## src/rtl/fft_pkg.sv

```systemverilog
// Shared constants, state type and index helper for the FFT output
// reorder buffer.
package fft_pkg;

  localparam int FFT_DW    = 16;
  localparam int FFT_N     = 32;
  localparam int FFT_LOG2N = 5;

  typedef enum logic {
    IDLE,
    READ
  } rd_state_t;

  // Reverse the low w bits of a; bits above w are zero.
  function automatic logic [31:0] bitrev(
    input logic [31:0] a,
    input int          w
  );
    logic [31:0] r;
    r = '0;
    for (int b = 0; b < 32; b++) begin
      if (b < w) r[b] = a[w-1-b];
    end
    return r;
  endfunction

endpackage

```

## src/rtl/fft_rb_bank.sv

```systemverilog
// One reorder bank: N x W register file, synchronous write port and a
// registered read port that returns zero when not enabled.
module fft_rb_bank #(
  parameter int W  = 32,
  parameter int N  = 32,
  parameter int AW = 5
) (
  input  logic          clk,
  input  logic          rst_n,
  input  logic          we,
  input  logic [AW-1:0] waddr,
  input  logic [W-1:0]  wdata,
  input  logic          re,
  input  logic [AW-1:0] raddr,
  output logic [W-1:0]  rdata
);

  logic [W-1:0] mem_q [N];
  logic [W-1:0] rdata_q;
  logic [W-1:0] rdata_d;

  always_ff @(posedge clk) begin
    if (we) mem_q[waddr] <= wdata;
  end

  always_comb begin
    rdata_d = '0;
    if (re) rdata_d = mem_q[raddr];
  end

  always_ff @(posedge clk or negedge rst_n) begin
    if (!rst_n) rdata_q <= '0;
    else        rdata_q <= rdata_d;
  end

  assign rdata = rdata_q;

endmodule

```

## src/rtl/fft_out_reorder.sv

```systemverilog
// Ping-pong reorder buffer: bit-reversed FFT bins in, natural order out,
// frame n read while frame n+1 is written.
module fft_out_reorder
  import fft_pkg::*;
#(
  parameter int DW    = FFT_DW,
  parameter int N     = FFT_N,
  parameter int LOG2N = FFT_LOG2N
) (
  input  logic             clk,
  input  logic             rst_n,
  input  logic             in_valid,
  input  logic             in_sof,
  input  logic [DW-1:0]    in_r,
  input  logic [DW-1:0]    in_i,
  output logic             out_valid,
  output logic             out_sof,
  output logic [LOG2N-1:0] out_idx,
  output logic [DW-1:0]    out_r,
  output logic [DW-1:0]    out_i,
  output logic             sync_err
);

  localparam logic [LOG2N-1:0] LAST = LOG2N'(N - 1);

  logic [LOG2N-1:0] wr_cnt_q, wr_cnt_d;
  logic             wr_bank_q, wr_bank_d;
  rd_state_t        state_q, state_d;
  logic             rd_bank_q, rd_bank_d;
  logic [LOG2N-1:0] rd_cnt_q, rd_cnt_d;
  logic             out_valid_q, out_valid_d;
  logic             out_sof_q, out_sof_d;
  logic [LOG2N-1:0] out_idx_q, out_idx_d;
  logic             sync_err_q, sync_err_d;

  logic             resync;
  logic [LOG2N-1:0] w_eff;
  logic [LOG2N-1:0] waddr;
  logic             rd_start;
  logic             we0, we1, re0, re1;
  logic [2*DW-1:0]  rdata0, rdata1, rdata;

  // A mid-frame sof restarts the frame in the same bank at w=0.
  always_comb begin
    resync     = in_valid && in_sof && (wr_cnt_q != '0);
    w_eff      = resync ? '0 : wr_cnt_q;
    waddr      = LOG2N'(bitrev(32'(w_eff), LOG2N));
    rd_start   = in_valid && (w_eff == LAST);
    wr_cnt_d   = wr_cnt_q;
    wr_bank_d  = wr_bank_q;
    sync_err_d = resync;
    if (in_valid) begin
      wr_cnt_d = rd_start ? '0 : w_eff + 1'b1;
    end
    if (rd_start) wr_bank_d = ~wr_bank_q;
    we0 = in_valid && !wr_bank_q;
    we1 = in_valid && wr_bank_q;
  end

  always_comb begin
    state_d   = state_q;
    rd_cnt_d  = rd_cnt_q;
    rd_bank_d = rd_bank_q;
    unique case (state_q)
      IDLE: begin
        if (rd_start) begin
          state_d   = READ;
          rd_cnt_d  = '0;
          rd_bank_d = wr_bank_q;
        end
      end
      READ: begin
        rd_cnt_d = rd_cnt_q + 1'b1;
        if (rd_start) begin
          rd_cnt_d  = '0;
          rd_bank_d = wr_bank_q;
        end else if (rd_cnt_q == LAST) begin
          state_d = IDLE;
        end
      end
      default: state_d = IDLE;
    endcase
  end

  always_comb begin
    re0         = (state_q == READ) && !rd_bank_q;
    re1         = (state_q == READ) && rd_bank_q;
    out_valid_d = (state_q == READ);
    out_sof_d   = (state_q == READ) && (rd_cnt_q == '0);
    out_idx_d   = (state_q == READ) ? rd_cnt_q : '0;
  end

  always_ff @(posedge clk or negedge rst_n) begin
    if (!rst_n) begin
      wr_cnt_q    <= '0;
      wr_bank_q   <= 1'b0;
      state_q     <= IDLE;
      rd_bank_q   <= 1'b0;
      rd_cnt_q    <= '0;
      out_valid_q <= 1'b0;
      out_sof_q   <= 1'b0;
      out_idx_q   <= '0;
      sync_err_q  <= 1'b0;
    end else begin
      wr_cnt_q    <= wr_cnt_d;
      wr_bank_q   <= wr_bank_d;
      state_q     <= state_d;
      rd_bank_q   <= rd_bank_d;
      rd_cnt_q    <= rd_cnt_d;
      out_valid_q <= out_valid_d;
      out_sof_q   <= out_sof_d;
      out_idx_q   <= out_idx_d;
      sync_err_q  <= sync_err_d;
    end
  end

  fft_rb_bank #(
    .W  (2*DW),
    .N  (N),
    .AW (LOG2N)
  ) u_bank0 (
    .clk   (clk),
    .rst_n (rst_n),
    .we    (we0),
    .waddr (waddr),
    .wdata ({in_r, in_i}),
    .re    (re0),
    .raddr (rd_cnt_q),
    .rdata (rdata0)
  );

  fft_rb_bank #(
    .W  (2*DW),
    .N  (N),
    .AW (LOG2N)
  ) u_bank1 (
    .clk   (clk),
    .rst_n (rst_n),
    .we    (we1),
    .waddr (waddr),
    .wdata ({in_r, in_i}),
    .re    (re1),
    .raddr (rd_cnt_q),
    .rdata (rdata1)
  );

  // Idle bank read registers return zero, so OR acts as the output mux.
  assign rdata     = rdata0 | rdata1;
  assign out_r     = rdata[2*DW-1:DW];
  assign out_i     = rdata[DW-1:0];
  assign out_valid = out_valid_q;
  assign out_sof   = out_sof_q;
  assign out_idx   = out_idx_q;
  assign sync_err  = sync_err_q;

endmodule

```

## config.mk

```make
export PLATFORM = ihp-sg13g2
export DESIGN_NAME = fft_out_reorder
export DESIGN_NICKNAME = d
export VERILOG_FILES = /design/src/rtl/fft_pkg.sv /design/src/rtl/fft_rb_bank.sv /design/src/rtl/fft_out_reorder.sv
export SDC_FILE = /design/constraint.sdc
export NUM_CORES = 2
export LEC_CHECK = 0
export BUFFER_PORTS_ARGS = -buffer_cell sg13g2_buf_2
export CAP_MARGIN = 10
export CORE_MARGIN = 20
export CORE_UTILIZATION = 40
export CTS_BUF_LIST = sg13g2_buf_8 sg13g2_buf_16
export DETAILED_ROUTE_END_ITERATION = 7
export PLACE_DENSITY = 0.62
export SLEW_MARGIN = 20
export SYNTH_ARGS = -nofsm -noshare
export SYNTH_HDL_FRONTEND = slang
export SYNTH_SLANG_ARGS = --single-unit
export TNS_END_PERCENT = 50
```

## constraint.sdc

```tcl
create_clock -name clk -period 1.6 [get_ports clk]
set_input_delay 0.4 -clock clk [delete_from_list [all_inputs] [get_ports clk]]
set_output_delay 0.4 -clock clk [all_outputs]
set_load 0.02 [all_outputs]
```

## ihp-sg13g2_excerpts/config.mk

```make
# Some lines of ihp-sg13g2/config.mk
# The design's config.mk overrides what is set with ?=.
export DONT_USE_CELLS += \
sg13g2_lgcp_1 \
sg13g2_sighold \
sg13g2_slgcp_1 \
sg13g2_dfrbp_2
export IO_PLACER_V ?= Metal2
export IO_PLACER_H ?= Metal3
export MIN_ROUTING_LAYER    ?= Metal2
export MAX_ROUTING_LAYER    ?= Metal5
```

## ihp-sg13g2_excerpts/tech.lef

```lef
# Some lines of ihp-sg13g2/lef/sg13g2_tech.lef
LAYER Metal1
  TYPE ROUTING ;
  DIRECTION HORIZONTAL ;
  PITCH 0.42 ;
  WIDTH 0.16 ;
END Metal1
LAYER Metal2
  TYPE ROUTING ;
  DIRECTION VERTICAL ;
  PITCH 0.48 ;
  WIDTH 0.20 ;
END Metal2
LAYER Metal3
  TYPE ROUTING ;
  DIRECTION HORIZONTAL ;
  PITCH 0.42 ;
  WIDTH 0.20 ;
END Metal3
LAYER Metal4
  TYPE ROUTING ;
  DIRECTION VERTICAL ;
  PITCH 0.48 ;
  WIDTH 0.20 ;
END Metal4
LAYER Metal5
  TYPE ROUTING ;
  DIRECTION HORIZONTAL ;
  PITCH 0.42 ;
  WIDTH 0.20 ;
END Metal5
# Some lines of ihp-sg13g2/lef/sg13g2_stdcell.lef
SITE CoreSite
  CLASS CORE ;
  SIZE 0.48 BY 3.78 ;
END CoreSite
```

## ihp-sg13g2_excerpts/setRC.tcl

```tcl
# Some lines of ihp-sg13g2/setRC.tcl
# Resistance in kohm and capacitance in pF, per um of wire. Final timing uses extracted values instead.
set_layer_rc -layer Metal2 -resistance 2.53519E-03 -capacitance 1.69121E-04
set_layer_rc -layer Metal3 -resistance 1.54329E-03 -capacitance 1.82832E-04
set_layer_rc -layer Metal4 -resistance 6.31424E-04 -capacitance 1.66454E-04
set_layer_rc -layer Metal5 -resistance 6.84051E-04 -capacitance 8.57431E-05
set_wire_rc -signal -resistance 2.07259E-03 -capacitance 1.73072E-04
set_wire_rc -clock -resistance 2.48603E-03 -capacitance 1.44812E-04
```

## ihp-sg13g2_excerpts/cells.lib

```liberty
/* An excerpt, not the whole library; the values are those that the flow read. It holds, for a
   selection of cell families, the type with the most instances after synthesis. Some cells of the
   worst setup path after synthesis are included. Delay tables are given for some arcs of that path,
   cut to the rows and columns near its slews and loads. Where several tables fit an arc's edges,
   the slowest sets its delay; tables that set no delay on this path are left out. The other tables
   are samples, cut to their first index points. Other cells, attributes and tables are omitted. */
/* ihp-sg13g2/lib/sg13g2_stdcell_typ_1p20V_25C.lib */
library (sg13g2_stdcell_typ_1p20V_25C) {
  delay_model : table_lookup;
  capacitive_load_unit (1,pf);
  leakage_power_unit : "1pW";
  time_unit : "1ns";
  voltage_unit : "1V";
  nom_temperature : 25;
  nom_voltage : 1.2;
  operating_conditions (sg13g2_stdcell_typ_1p20V_25C) {
    process : 1;
    temperature : 25;
    voltage : 1.2;
  }
  power_lut_template (POWER_7x7ds1) {
    variable_1 : input_transition_time;
    variable_2 : total_output_net_capacitance;
  }
  lu_table_template (TIMING_DELAY_7x7ds1) {
    variable_1 : input_net_transition;
    variable_2 : total_output_net_capacitance;
  }
  power_lut_template (passive_POWER_7x1ds1) {
    variable_1 : input_transition_time;
  }
  cell (sg13g2_a221oi_1) {
    area : 14.5152;
    cell_leakage_power : 157.856;
    pin (Y) {
      direction : "output";
      function : "!((A1*A2)+(B1*B2)+C1)";
    }
    pin (A1) {
      direction : "input";
      capacitance : 0.00296655;
      rise_capacitance : 0.00294125;
      fall_capacitance : 0.00299185;
    }
    pin (A2) {
      direction : "input";
      capacitance : 0.00300247;
      rise_capacitance : 0.00305076;
      fall_capacitance : 0.00295419;
    }
    pin (B1) {
      direction : "input";
      capacitance : 0.00292453;
      rise_capacitance : 0.00291621;
      fall_capacitance : 0.00293285;
    }
    pin (B2) {
      direction : "input";
      capacitance : 0.00302059;
      rise_capacitance : 0.00308525;
      fall_capacitance : 0.00295594;
    }
    pin (C1) {
      direction : "input";
      capacitance : 0.0028559;
      rise_capacitance : 0.00293337;
      fall_capacitance : 0.00277843;
    }
  }
  cell (sg13g2_buf_1) {
    area : 7.2576;
    cell_leakage_power : 110.317;
    pin (X) {
      direction : "output";
      function : "A";
    }
    pin (A) {
      direction : "input";
      capacitance : 0.00226339;
      rise_capacitance : 0.00229273;
      fall_capacitance : 0.00223405;
    }
  }
  cell (sg13g2_buf_16) {
    area : 45.36;
    pin (X) {
      direction : "output";
      function : "A";
      timing () {
        related_pin : "A";
        timing_sense : positive_unate;
        timing_type : combinational;
        cell_rise (TIMING_DELAY_7x7ds1) {
          index_1 ("0.0186, 0.0966");
          index_2 ("0.001, 0.3744");
          values ( \
            "0.0559696, 0.129942", \
            "0.09361, 0.168776" \
          );
        }
      }
    }
    pin (A) {
      direction : "input";
      capacitance : 0.0170499;
      rise_capacitance : 0.0173358;
      fall_capacitance : 0.016764;
    }
  }
  cell (sg13g2_buf_4) {
    area : 14.5152;
    pin (X) {
      direction : "output";
      function : "A";
      timing () {
        related_pin : "A";
        timing_sense : positive_unate;
        timing_type : combinational;
        cell_fall (TIMING_DELAY_7x7ds1) {
          index_1 ("0.0186, 0.0966");
          index_2 ("0.001, 0.0936, 0.156");
          values ( \
            "0.0624446, 0.126646, 0.162059", \
            "0.0998451, 0.165055, 0.200625" \
          );
        }
      }
    }
    pin (A) {
      direction : "input";
      capacitance : 0.00370215;
      rise_capacitance : 0.0038592;
      fall_capacitance : 0.00354511;
    }
  }
  cell (sg13g2_dfrbpq_1) {
    area : 48.9888;
    cell_leakage_power : 510.516;
    pin (Q) {
      direction : "output";
      function : "IQ";
    }
    pin (CLK) {
      direction : "input";
      capacitance : 0.00276968;
      rise_capacitance : 0.00296935;
      fall_capacitance : 0.00253673;
      internal_power () {
        rise_power (passive_POWER_7x1ds1) {
          index_1 ("0.0186, 0.0966, 0.174");
          values ( \
            "0.0110468, 0.0106605, 0.0106869" \
          );
        }
      }
    }
    pin (D) {
      direction : "input";
      capacitance : 0.00141962;
      rise_capacitance : 0.00140953;
      fall_capacitance : 0.00142972;
    }
    pin (RESET_B) {
      direction : "input";
      capacitance : 0.00508666;
      rise_capacitance : 0.00509659;
      fall_capacitance : 0.00507838;
    }
    ff (IQ,IQN) {
      clear : "RESET_B'";
      clocked_on : "CLK";
      next_state : "D";
    }
  }
  cell (sg13g2_mux2_1) {
    area : 18.144;
    cell_leakage_power : 246.339;
    pin (X) {
      direction : "output";
      function : "(!S*A0)+(S*A1)";
      timing () {
        related_pin : "S";
        timing_sense : negative_unate;
        timing_type : combinational;
        when : "(A0 * !A1)";
        cell_rise (TIMING_DELAY_7x7ds1) {
          index_1 ("0.0186, 0.0966");
          index_2 ("0.001, 0.0234, 0.039");
          values ( \
            "0.115562, 0.184804, 0.228487", \
            "0.148863, 0.218209, 0.261906" \
          );
        }
      }
      internal_power () {
        related_pin : "S";
        rise_power (POWER_7x7ds1) {
          index_1 ("0.0186, 0.0966");
          index_2 ("0.001, 0.0234");
          values ( \
            "0.00907677, 0.00945737", \
            "0.00898543, 0.00934673" \
          );
        }
      }
    }
    pin (A0) {
      direction : "input";
      capacitance : 0.00278055;
      rise_capacitance : 0.00282301;
      fall_capacitance : 0.00273808;
    }
    pin (A1) {
      direction : "input";
      capacitance : 0.00288461;
      rise_capacitance : 0.0029269;
      fall_capacitance : 0.00284232;
    }
    pin (S) {
      direction : "input";
      capacitance : 0.00505031;
      rise_capacitance : 0.00509659;
      fall_capacitance : 0.00500403;
    }
  }
  cell (sg13g2_nand4_1) {
    area : 10.8864;
    pin (Y) {
      direction : "output";
      function : "!(A*B*C*D)";
      timing () {
        related_pin : "D";
        timing_sense : negative_unate;
        timing_type : combinational;
        cell_fall (TIMING_DELAY_7x7ds1) {
          index_1 ("0.0186, 0.0966");
          index_2 ("0.001, 0.0234");
          values ( \
            "0.0829563, 0.26089", \
            "0.108794, 0.289985" \
          );
        }
      }
    }
    pin (A) {
      direction : "input";
      capacitance : 0.00287103;
      rise_capacitance : 0.00290247;
      fall_capacitance : 0.00283958;
    }
    pin (B) {
      direction : "input";
      capacitance : 0.00301034;
      rise_capacitance : 0.00310698;
      fall_capacitance : 0.00291369;
    }
    pin (C) {
      direction : "input";
      capacitance : 0.00302907;
      rise_capacitance : 0.00313842;
      fall_capacitance : 0.00291972;
    }
    pin (D) {
      direction : "input";
      capacitance : 0.00299934;
      rise_capacitance : 0.00312127;
      fall_capacitance : 0.00287742;
    }
  }
  cell (sg13g2_nor2b_2) {
    area : 12.7008;
    pin (Y) {
      direction : "output";
      function : "!(A+!B_N)";
      timing () {
        related_pin : "B_N";
        timing_sense : positive_unate;
        timing_type : combinational;
        cell_rise (TIMING_DELAY_7x7ds1) {
          index_1 ("0.0186, 0.0966, 0.174");
          index_2 ("0.001, 0.0468");
          values ( \
            "0.0785573, 0.213982", \
            "0.116584, 0.252127", \
            "0.14183, 0.278166" \
          );
        }
      }
    }
    pin (A) {
      direction : "input";
      capacitance : 0.00567165;
      rise_capacitance : 0.00582798;
      fall_capacitance : 0.00551533;
    }
    pin (B_N) {
      direction : "input";
      capacitance : 0.00268047;
      rise_capacitance : 0.00272502;
      fall_capacitance : 0.00263592;
    }
  }
  cell (sg13g2_or2_1) {
    area : 9.072;
    pin (X) {
      direction : "output";
      function : "(A+B)";
      timing () {
        related_pin : "A";
        timing_sense : positive_unate;
        timing_type : combinational;
        cell_fall (TIMING_DELAY_7x7ds1) {
          index_1 ("0.0186, 0.0966, 0.174");
          index_2 ("0.001, 0.0234");
          values ( \
            "0.0927283, 0.157376", \
            "0.122088, 0.187558", \
            "0.142595, 0.209748" \
          );
        }
      }
    }
    pin (A) {
      direction : "input";
      capacitance : 0.00246875;
      rise_capacitance : 0.0024593;
      fall_capacitance : 0.00247819;
    }
    pin (B) {
      direction : "input";
      capacitance : 0.00229712;
      rise_capacitance : 0.00234896;
      fall_capacitance : 0.00224527;
    }
  }
}
```

---- Word level (Yosys, flattened, before mapping) ----
Memories as Yosys holds them, arrays and structs flattened.
Cells that the tools add are included.
W data, S select, Z words.
word-level totals
  input port bits ......................... 36
  RAM bits ................................ 2,048
  flip-flop bits (word level) ............. 85
  logic and storage cells ................. 50
  memories kept ........................... 2
memories
  memory         depth  width  read ports  clocked after memory_dff  wr ports  RTL line           RTL
  u_bank0.mem_q  32     32     1           0                         1         fft_rb_bank.sv:18  logic [W-1:0] mem_q [N];
  u_bank1.mem_q  32     32     1           0                         1         fft_rb_bank.sv:18
cells by class
  reduce and logical (&&, ||, !) cells .... 12
  equality and inequality tests ........... 3
  bitwise operators ....................... 3
  $add $sub $neg .......................... 2
  multiplexer cells ....................... 17
operator list
  cell                   count
  $mux W32               2
  $or A32 B32 Y32        1
  $mux W5                5
  $add A5 B1 Y5 const B  2
  $eq A5 B5 Y1 const B   2
  $pmux W5 S2            1
  $logic_and A1 B1 Y1    8
  $mux W1                8
  $logic_not A5 Y1       1
  $reduce_bool A5 Y1     1
  $logic_not A1 Y1       2
  $ne A2 B2 Y1 const B   1
  $not A1 Y1             2
  $pmux W1 S2            1

---- Depth between registers and ports, before layout ----
  depth in word-level cells ............... 7
  gate-level depth with buffers ........... 9
  depth with buffers taken out ............ 5

---- Modules after synthesis ----
Synthesis repeated with hierarchy kept, for this count alone.
unflattened totals
  cells, all modules ...................... 6,522
  area, all modules ....................... 186,439.8 µm²
by module, submodules not included
  module           cells each  times used  seq. area each (µm²)  area an instance (µm²)
  fft_rb_bank      3,202       2           51,732.2              92,226.5
  fft_out_reorder  118         1           1,028.8               1,986.8

---- Worst setup path before layout ----
Ideal clock, no wire load.
  path kind ............................... input to register
  start ................................... input port in_valid
  end ..................................... memory u_bank0.mem_q[27][10]
  path buffers ............................ 5
  data required time ...................... 1.482 ns
  arrival time ............................ 1.283 ns
  setup time .............................. 0.118 ns
  cell stages on the path ................. 9
  slack ................................... 0.199 ns
  path through ............................ buf_16 > nor2b_2 > buf_8 > nand4_1 > buf_4 > or2_1 > buf_8 > buf_16 > mux2_1
on the way
  word-level cells in the longest chain between the ends .. 3
  elaborated cells on any way between the ends .. 6
RTL lines
  item                                                             RTL line                                      RTL
  start, declared                                                  fft_out_reorder.sv:12                         input logic in_valid,
  $logic_and A1 B1 Y1, on equally long branches                    fft_out_reorder.sv:56, fft_out_reorder.sv:45
  $mux W1 / $logic_and A1 B1 Y1 (equally long branches)            fft_rb_bank.sv:23, fft_out_reorder.sv:45
  $mux W1 (implied by the code) / $mux W5 (equally long branches)  fft_rb_bank.sv:23, fft_out_reorder.sv:46
  end, declared                                                    fft_rb_bank.sv:18
Several ways; a longest one is shown, not always the timed one.

---- Worst setup path after layout ----
  start ................................... register rd_cnt_q[0]
  end ..................................... register u_bank0.rdata_q[28] (netlist: u_bank0.rdata[28])
on the way
  word-level cells in the longest chain between the ends .. 2
RTL lines
  item                     RTL line                RTL
  start, declared          fft_out_reorder.sv:30   logic [LOG2N-1:0] rd_cnt_q, rd_cnt_d;
  start signal, assigned   fft_out_reorder.sv:109  rd_cnt_q <= rd_cnt_d;
  $mem_v2 Z32 W32          --
  $mux W32                 fft_rb_bank.sv:28       if (re) rdata_d = mem_q[raddr];
  net u_bank0.rdata_d[28]  fft_rb_bank.sv:20       logic [W-1:0] rdata_d;
  end signal, assigned     fft_rb_bank.sv:33       else rdata_q <= rdata_d;
  end, declared            fft_rb_bank.sv:19       logic [W-1:0] rdata_q;
The timed path passes the listed nets, and every way through them passes these cells.
A chain may end at the register's enable or synchronous reset.

---- The excerpt's cells in the synthesized netlist ----
instances and area
  cell type         count  area (µm²)
  mux2_1            2,177  39,499.5
  dfrbpq_1          2,133  104,493.1
  buf_1             288    2,090.2
  a221oi_1          128    1,857.9
  buf_4             116    1,683.8
  or2_1             43     390.1
  buf_16            10     453.6
  nand4_1           5      54.4
  nor2b_2           4      50.8
  other types (23)  1,177  28,532.6
  all cells         6,081  179,106.0

---- Slew, load and delay along the worst setup path after synthesis ----
Ideal clock, no wire load.
launch
  path kind ............................... input to register
  input arrival ........................... 0.4000 ns
arc by arc
  cell type  arc       transitions   input transition (ns)  fanout  load (pF)  arc delay (ns)
  buf_16     A -> X    rise -> rise  0.0000                 10      0.0308     0.0529
  nor2b_2    B_N -> Y  rise -> rise  0.0208                 1       0.0087     0.1024
  buf_8      A -> X    rise -> rise  0.0552                 9       0.0275     0.0841
  nand4_1    D -> Y    rise -> fall  0.0288                 1       0.0036     0.1066
  buf_4      A -> X    fall -> fall  0.0793                 8       0.0355     0.1158
  or2_1      A -> X    fall -> fall  0.0431                 1       0.0084     0.1234
  buf_8      A -> X    fall -> fall  0.0442                 5       0.0603     0.0962
  buf_16     A -> X    fall -> fall  0.0386                 10      0.0500     0.0814
  mux2_1     S -> X    fall -> rise  0.0259                 1       0.0014     0.1200
at the end point
  arrival time ............................ 1.2827 ns
  data required time ...................... 1.4822 ns
  slack ................................... 0.1995 ns

==> impl_metrics.toml <==
[outcome]
outcome = "finished with violations"
violations = "fanout limit, setup timing"

[sta]
setup_viol = 8
period_minus_slack_ps = 1690
fin_skew_ps = 21.2
worst_pin_slew_ps = 335
fmax_ghz = 0.593
relSlewSlack = 0.866
fin_crit_sh = 1.05
grt_setup_unrepaired = "true"
tns_ps = -224
finalHoldViolations = 0
setup_slack_ps = -85.3
drv_fanout = 1
slew_violations = 0

[layout]
utilization = 0.506
syn_to_final_growth_pct = 25.7
stdcell_area_um2 = 225000
stdcell_count = 9299
final_nets = 9300
drive_gt1_frac = 0.164

[cts]
holdBufCountCts = 0
htree_num_levels = 6
cts_tree = "done"
insertion_delay_ps = 480
cts_made_buffers = 348
cts_sinks = 2133
clkTransAtPathRegs_ps = 30
cts_buffer_depth = 4
cts-root-buf = "buf_16"

[drt]
route.detailed.drc = 0
metal4WireLength_um = 5230
wl_metal3_um = 174000
ant_nets = 0
vias = 56100
via_per_inst = 6.03
wl_per_cell_um = 40.1
dr.pass1.iters = 5
totalWireLength_um = 373000
metal2_length_um = 194000
drtIter0Drc = 2264

[critical_path]
slowest_delay_ps = 280
arrival_ps = 2020
path_max_fanout = 8
cp-start-kind = "flop"
critPathSlowestCell = "a22oi_1"
cp-end-kind = "flop"
worstPathCellList = "buf_16 -> buf_16 -> nor2b_1 -> buf_8 -> buf_1 -> buf_8 -> a221oi_1 -> a22oi_1 -> buf_2"
crit_required_ps = 1940
critical-path-top-delay-family = "buffers and inverters"
crit_type = "flop to flop"
cp_num_buf_inv = 6

[synthesis]
synth_common_cells = "mux2_1, dfrbpq_1, mux4_1"
synth_seq_area_share = 0.583
yosys.area.top_type = "dfrbpq_1"
synth_flop_cell = "dfrbpq_1"
ys_ff_latch = 2133
syn_area_per_cell_um2 = 29.5
yosysMostFrequentCell = "mux2_1"
yosys_warnings = 1
synth_top_area_share = 0.583
synth_area_um2 = 179000
synth_cells = 6081
synth_cell_type_count = 32
synthTopCellsByArea = "dfrbpq_1, mux2_1, mux4_1"

[die]
design.core.area_um2 = 445000
pin_count = 76
dieArea_um2 = 503000
taps = 0
initial_core_util = 0.403
fp-row-count = 176
fp.dieW_um = 709
die_h_um = 709

[global_route]
antenna_found_initial = 11
grt_pass1_wl_um = 536000
grt_max_degree = 17
overflow = 0
track_usage = 0.0932
grt_pass1_vias = 62900

[placement]
io_buffers = 75
place_area_um2 = 206000
place_congestion = 0.463
place_inst = 8843
post-dp-hpwl_um = 286000

[pwr]
p_leak_nw = 15700
peakVddDrop_mv = 36.3
power_density_nw_per_um2 = 599

[hold_path]
hp-class = "input port to flop"

[job]
cap_violations = 0
final cells by class:
cell class	count	area [um2]
fill	22700	220000
sequential	2133	105000
multi-input combinational	3195	64500
timing repair buffer	1534	23900
clock buffer	381	17300
tie	2048	14900
inverter	4	21.8
clock inverter	2	12.7
antenna	2	10.9
logic make-up (layout without fill, tap and decap cells):
kind of cell	after synthesis	after routing	share of synthesized area
compound gates	208	208	0.0151
xor+xnor	5	5	0.000405
buf+inv	752	1921	0.0577
flops	2133	2133	0.583
mux	2689	2689	0.329
other cells	1	2050	0.0000405
simple gates	293	293	0.0139
flip-flops by register name, indices dropped and copies added (netlist names):
name and count:
out_idx 5, out_sof 1, out_valid 1, out_valid_d 1
rd_bank_q 1, rd_cnt_q 5, sync_err 1, u_bank0.mem_q 1024
u_bank0.rdata 32, u_bank1.mem_q 1024, u_bank1.rdata 32, wr_bank_q 1
wr_cnt_q 5
path summary, 6_finish.rpt:
| path | slack [ps] | cells past startpoint | to | from |
|---|---|---|---|---|
| setup reg to reg | -90 | 9 | u_bank0.rdata[28] | rd_cnt_q[0] |
| setup / recovery | -90 | 9 | u_bank0.rdata[28] | rd_cnt_q[0] |
| hold / removal | 200 | 2 | u_bank0.mem_q[5][24] | in_r[8] |
| min in group asynchronous | 370 | 1 | u_bank0.rdata[20] | rst_n |
| max in group asynchronous | 650 | 3 | u_bank0.rdata[7] | rst_n |
| hold reg to reg | 310 | 1 | u_bank1.mem_q[6][27] | u_bank1.mem_q[6][27] |
metrics by stage:
step / hold slack, ps / worst slack [ps] / power [mW]
6_report: 204 / -85.3 / 135
2_1_floorplan: 212 / 199 / 81.9
5_1_grt: 34.4 / -124 / 138
4_1_cts: 24.9 / -104 / 135
3_5_place_dp: 309 / -776 / 83.5
3_3_place_gp: 308 / -338 / 83.3
placed cells by master (no fill, tap or decap), types with 128 or more instances in the layout:
cell type / synthesis / routed
a221oi_1: 128 / 128
buf_1: 288 / 501
buf_16: 10 / 501
buf_2: 124 / 353
buf_4: 116 / 171
buf_8: 210 / 389
dfrbpq_1: 2133 / 2121
mux2_1: 2177 / 2165
mux4_1: 512 / 512
tiehi: 1 / 2048
metal layers:
metal	GRT usage	up-vias	part of all wire
Metal1	-	29200	-
Metal2	0.215	26400	0.52
Metal3	0.161	529	0.47
Metal4	0.00176	6	0.014
Metal5	0	-	0.00011
what timing repair did:
| action | 4_1_cts | 5_1_grt |
|---|---|---|
| endpoints found under the hold margin | 0 | 0 |
| resized for setup | 100 | 96 |
| pin swaps | 42 | 54 |
| endpoints found under the setup margin | 70 | 81 |
| setup buffers | 36 | 45 |
power breakdown:
part | switching (mW) | internal (mW)
Combinational | 2.14 | 2.43
Clock | 17.1 | 34.6
Sequential | 1.25 | 77.2
Total | 20.5 | 114
Power figures use the tool's default switching activity.
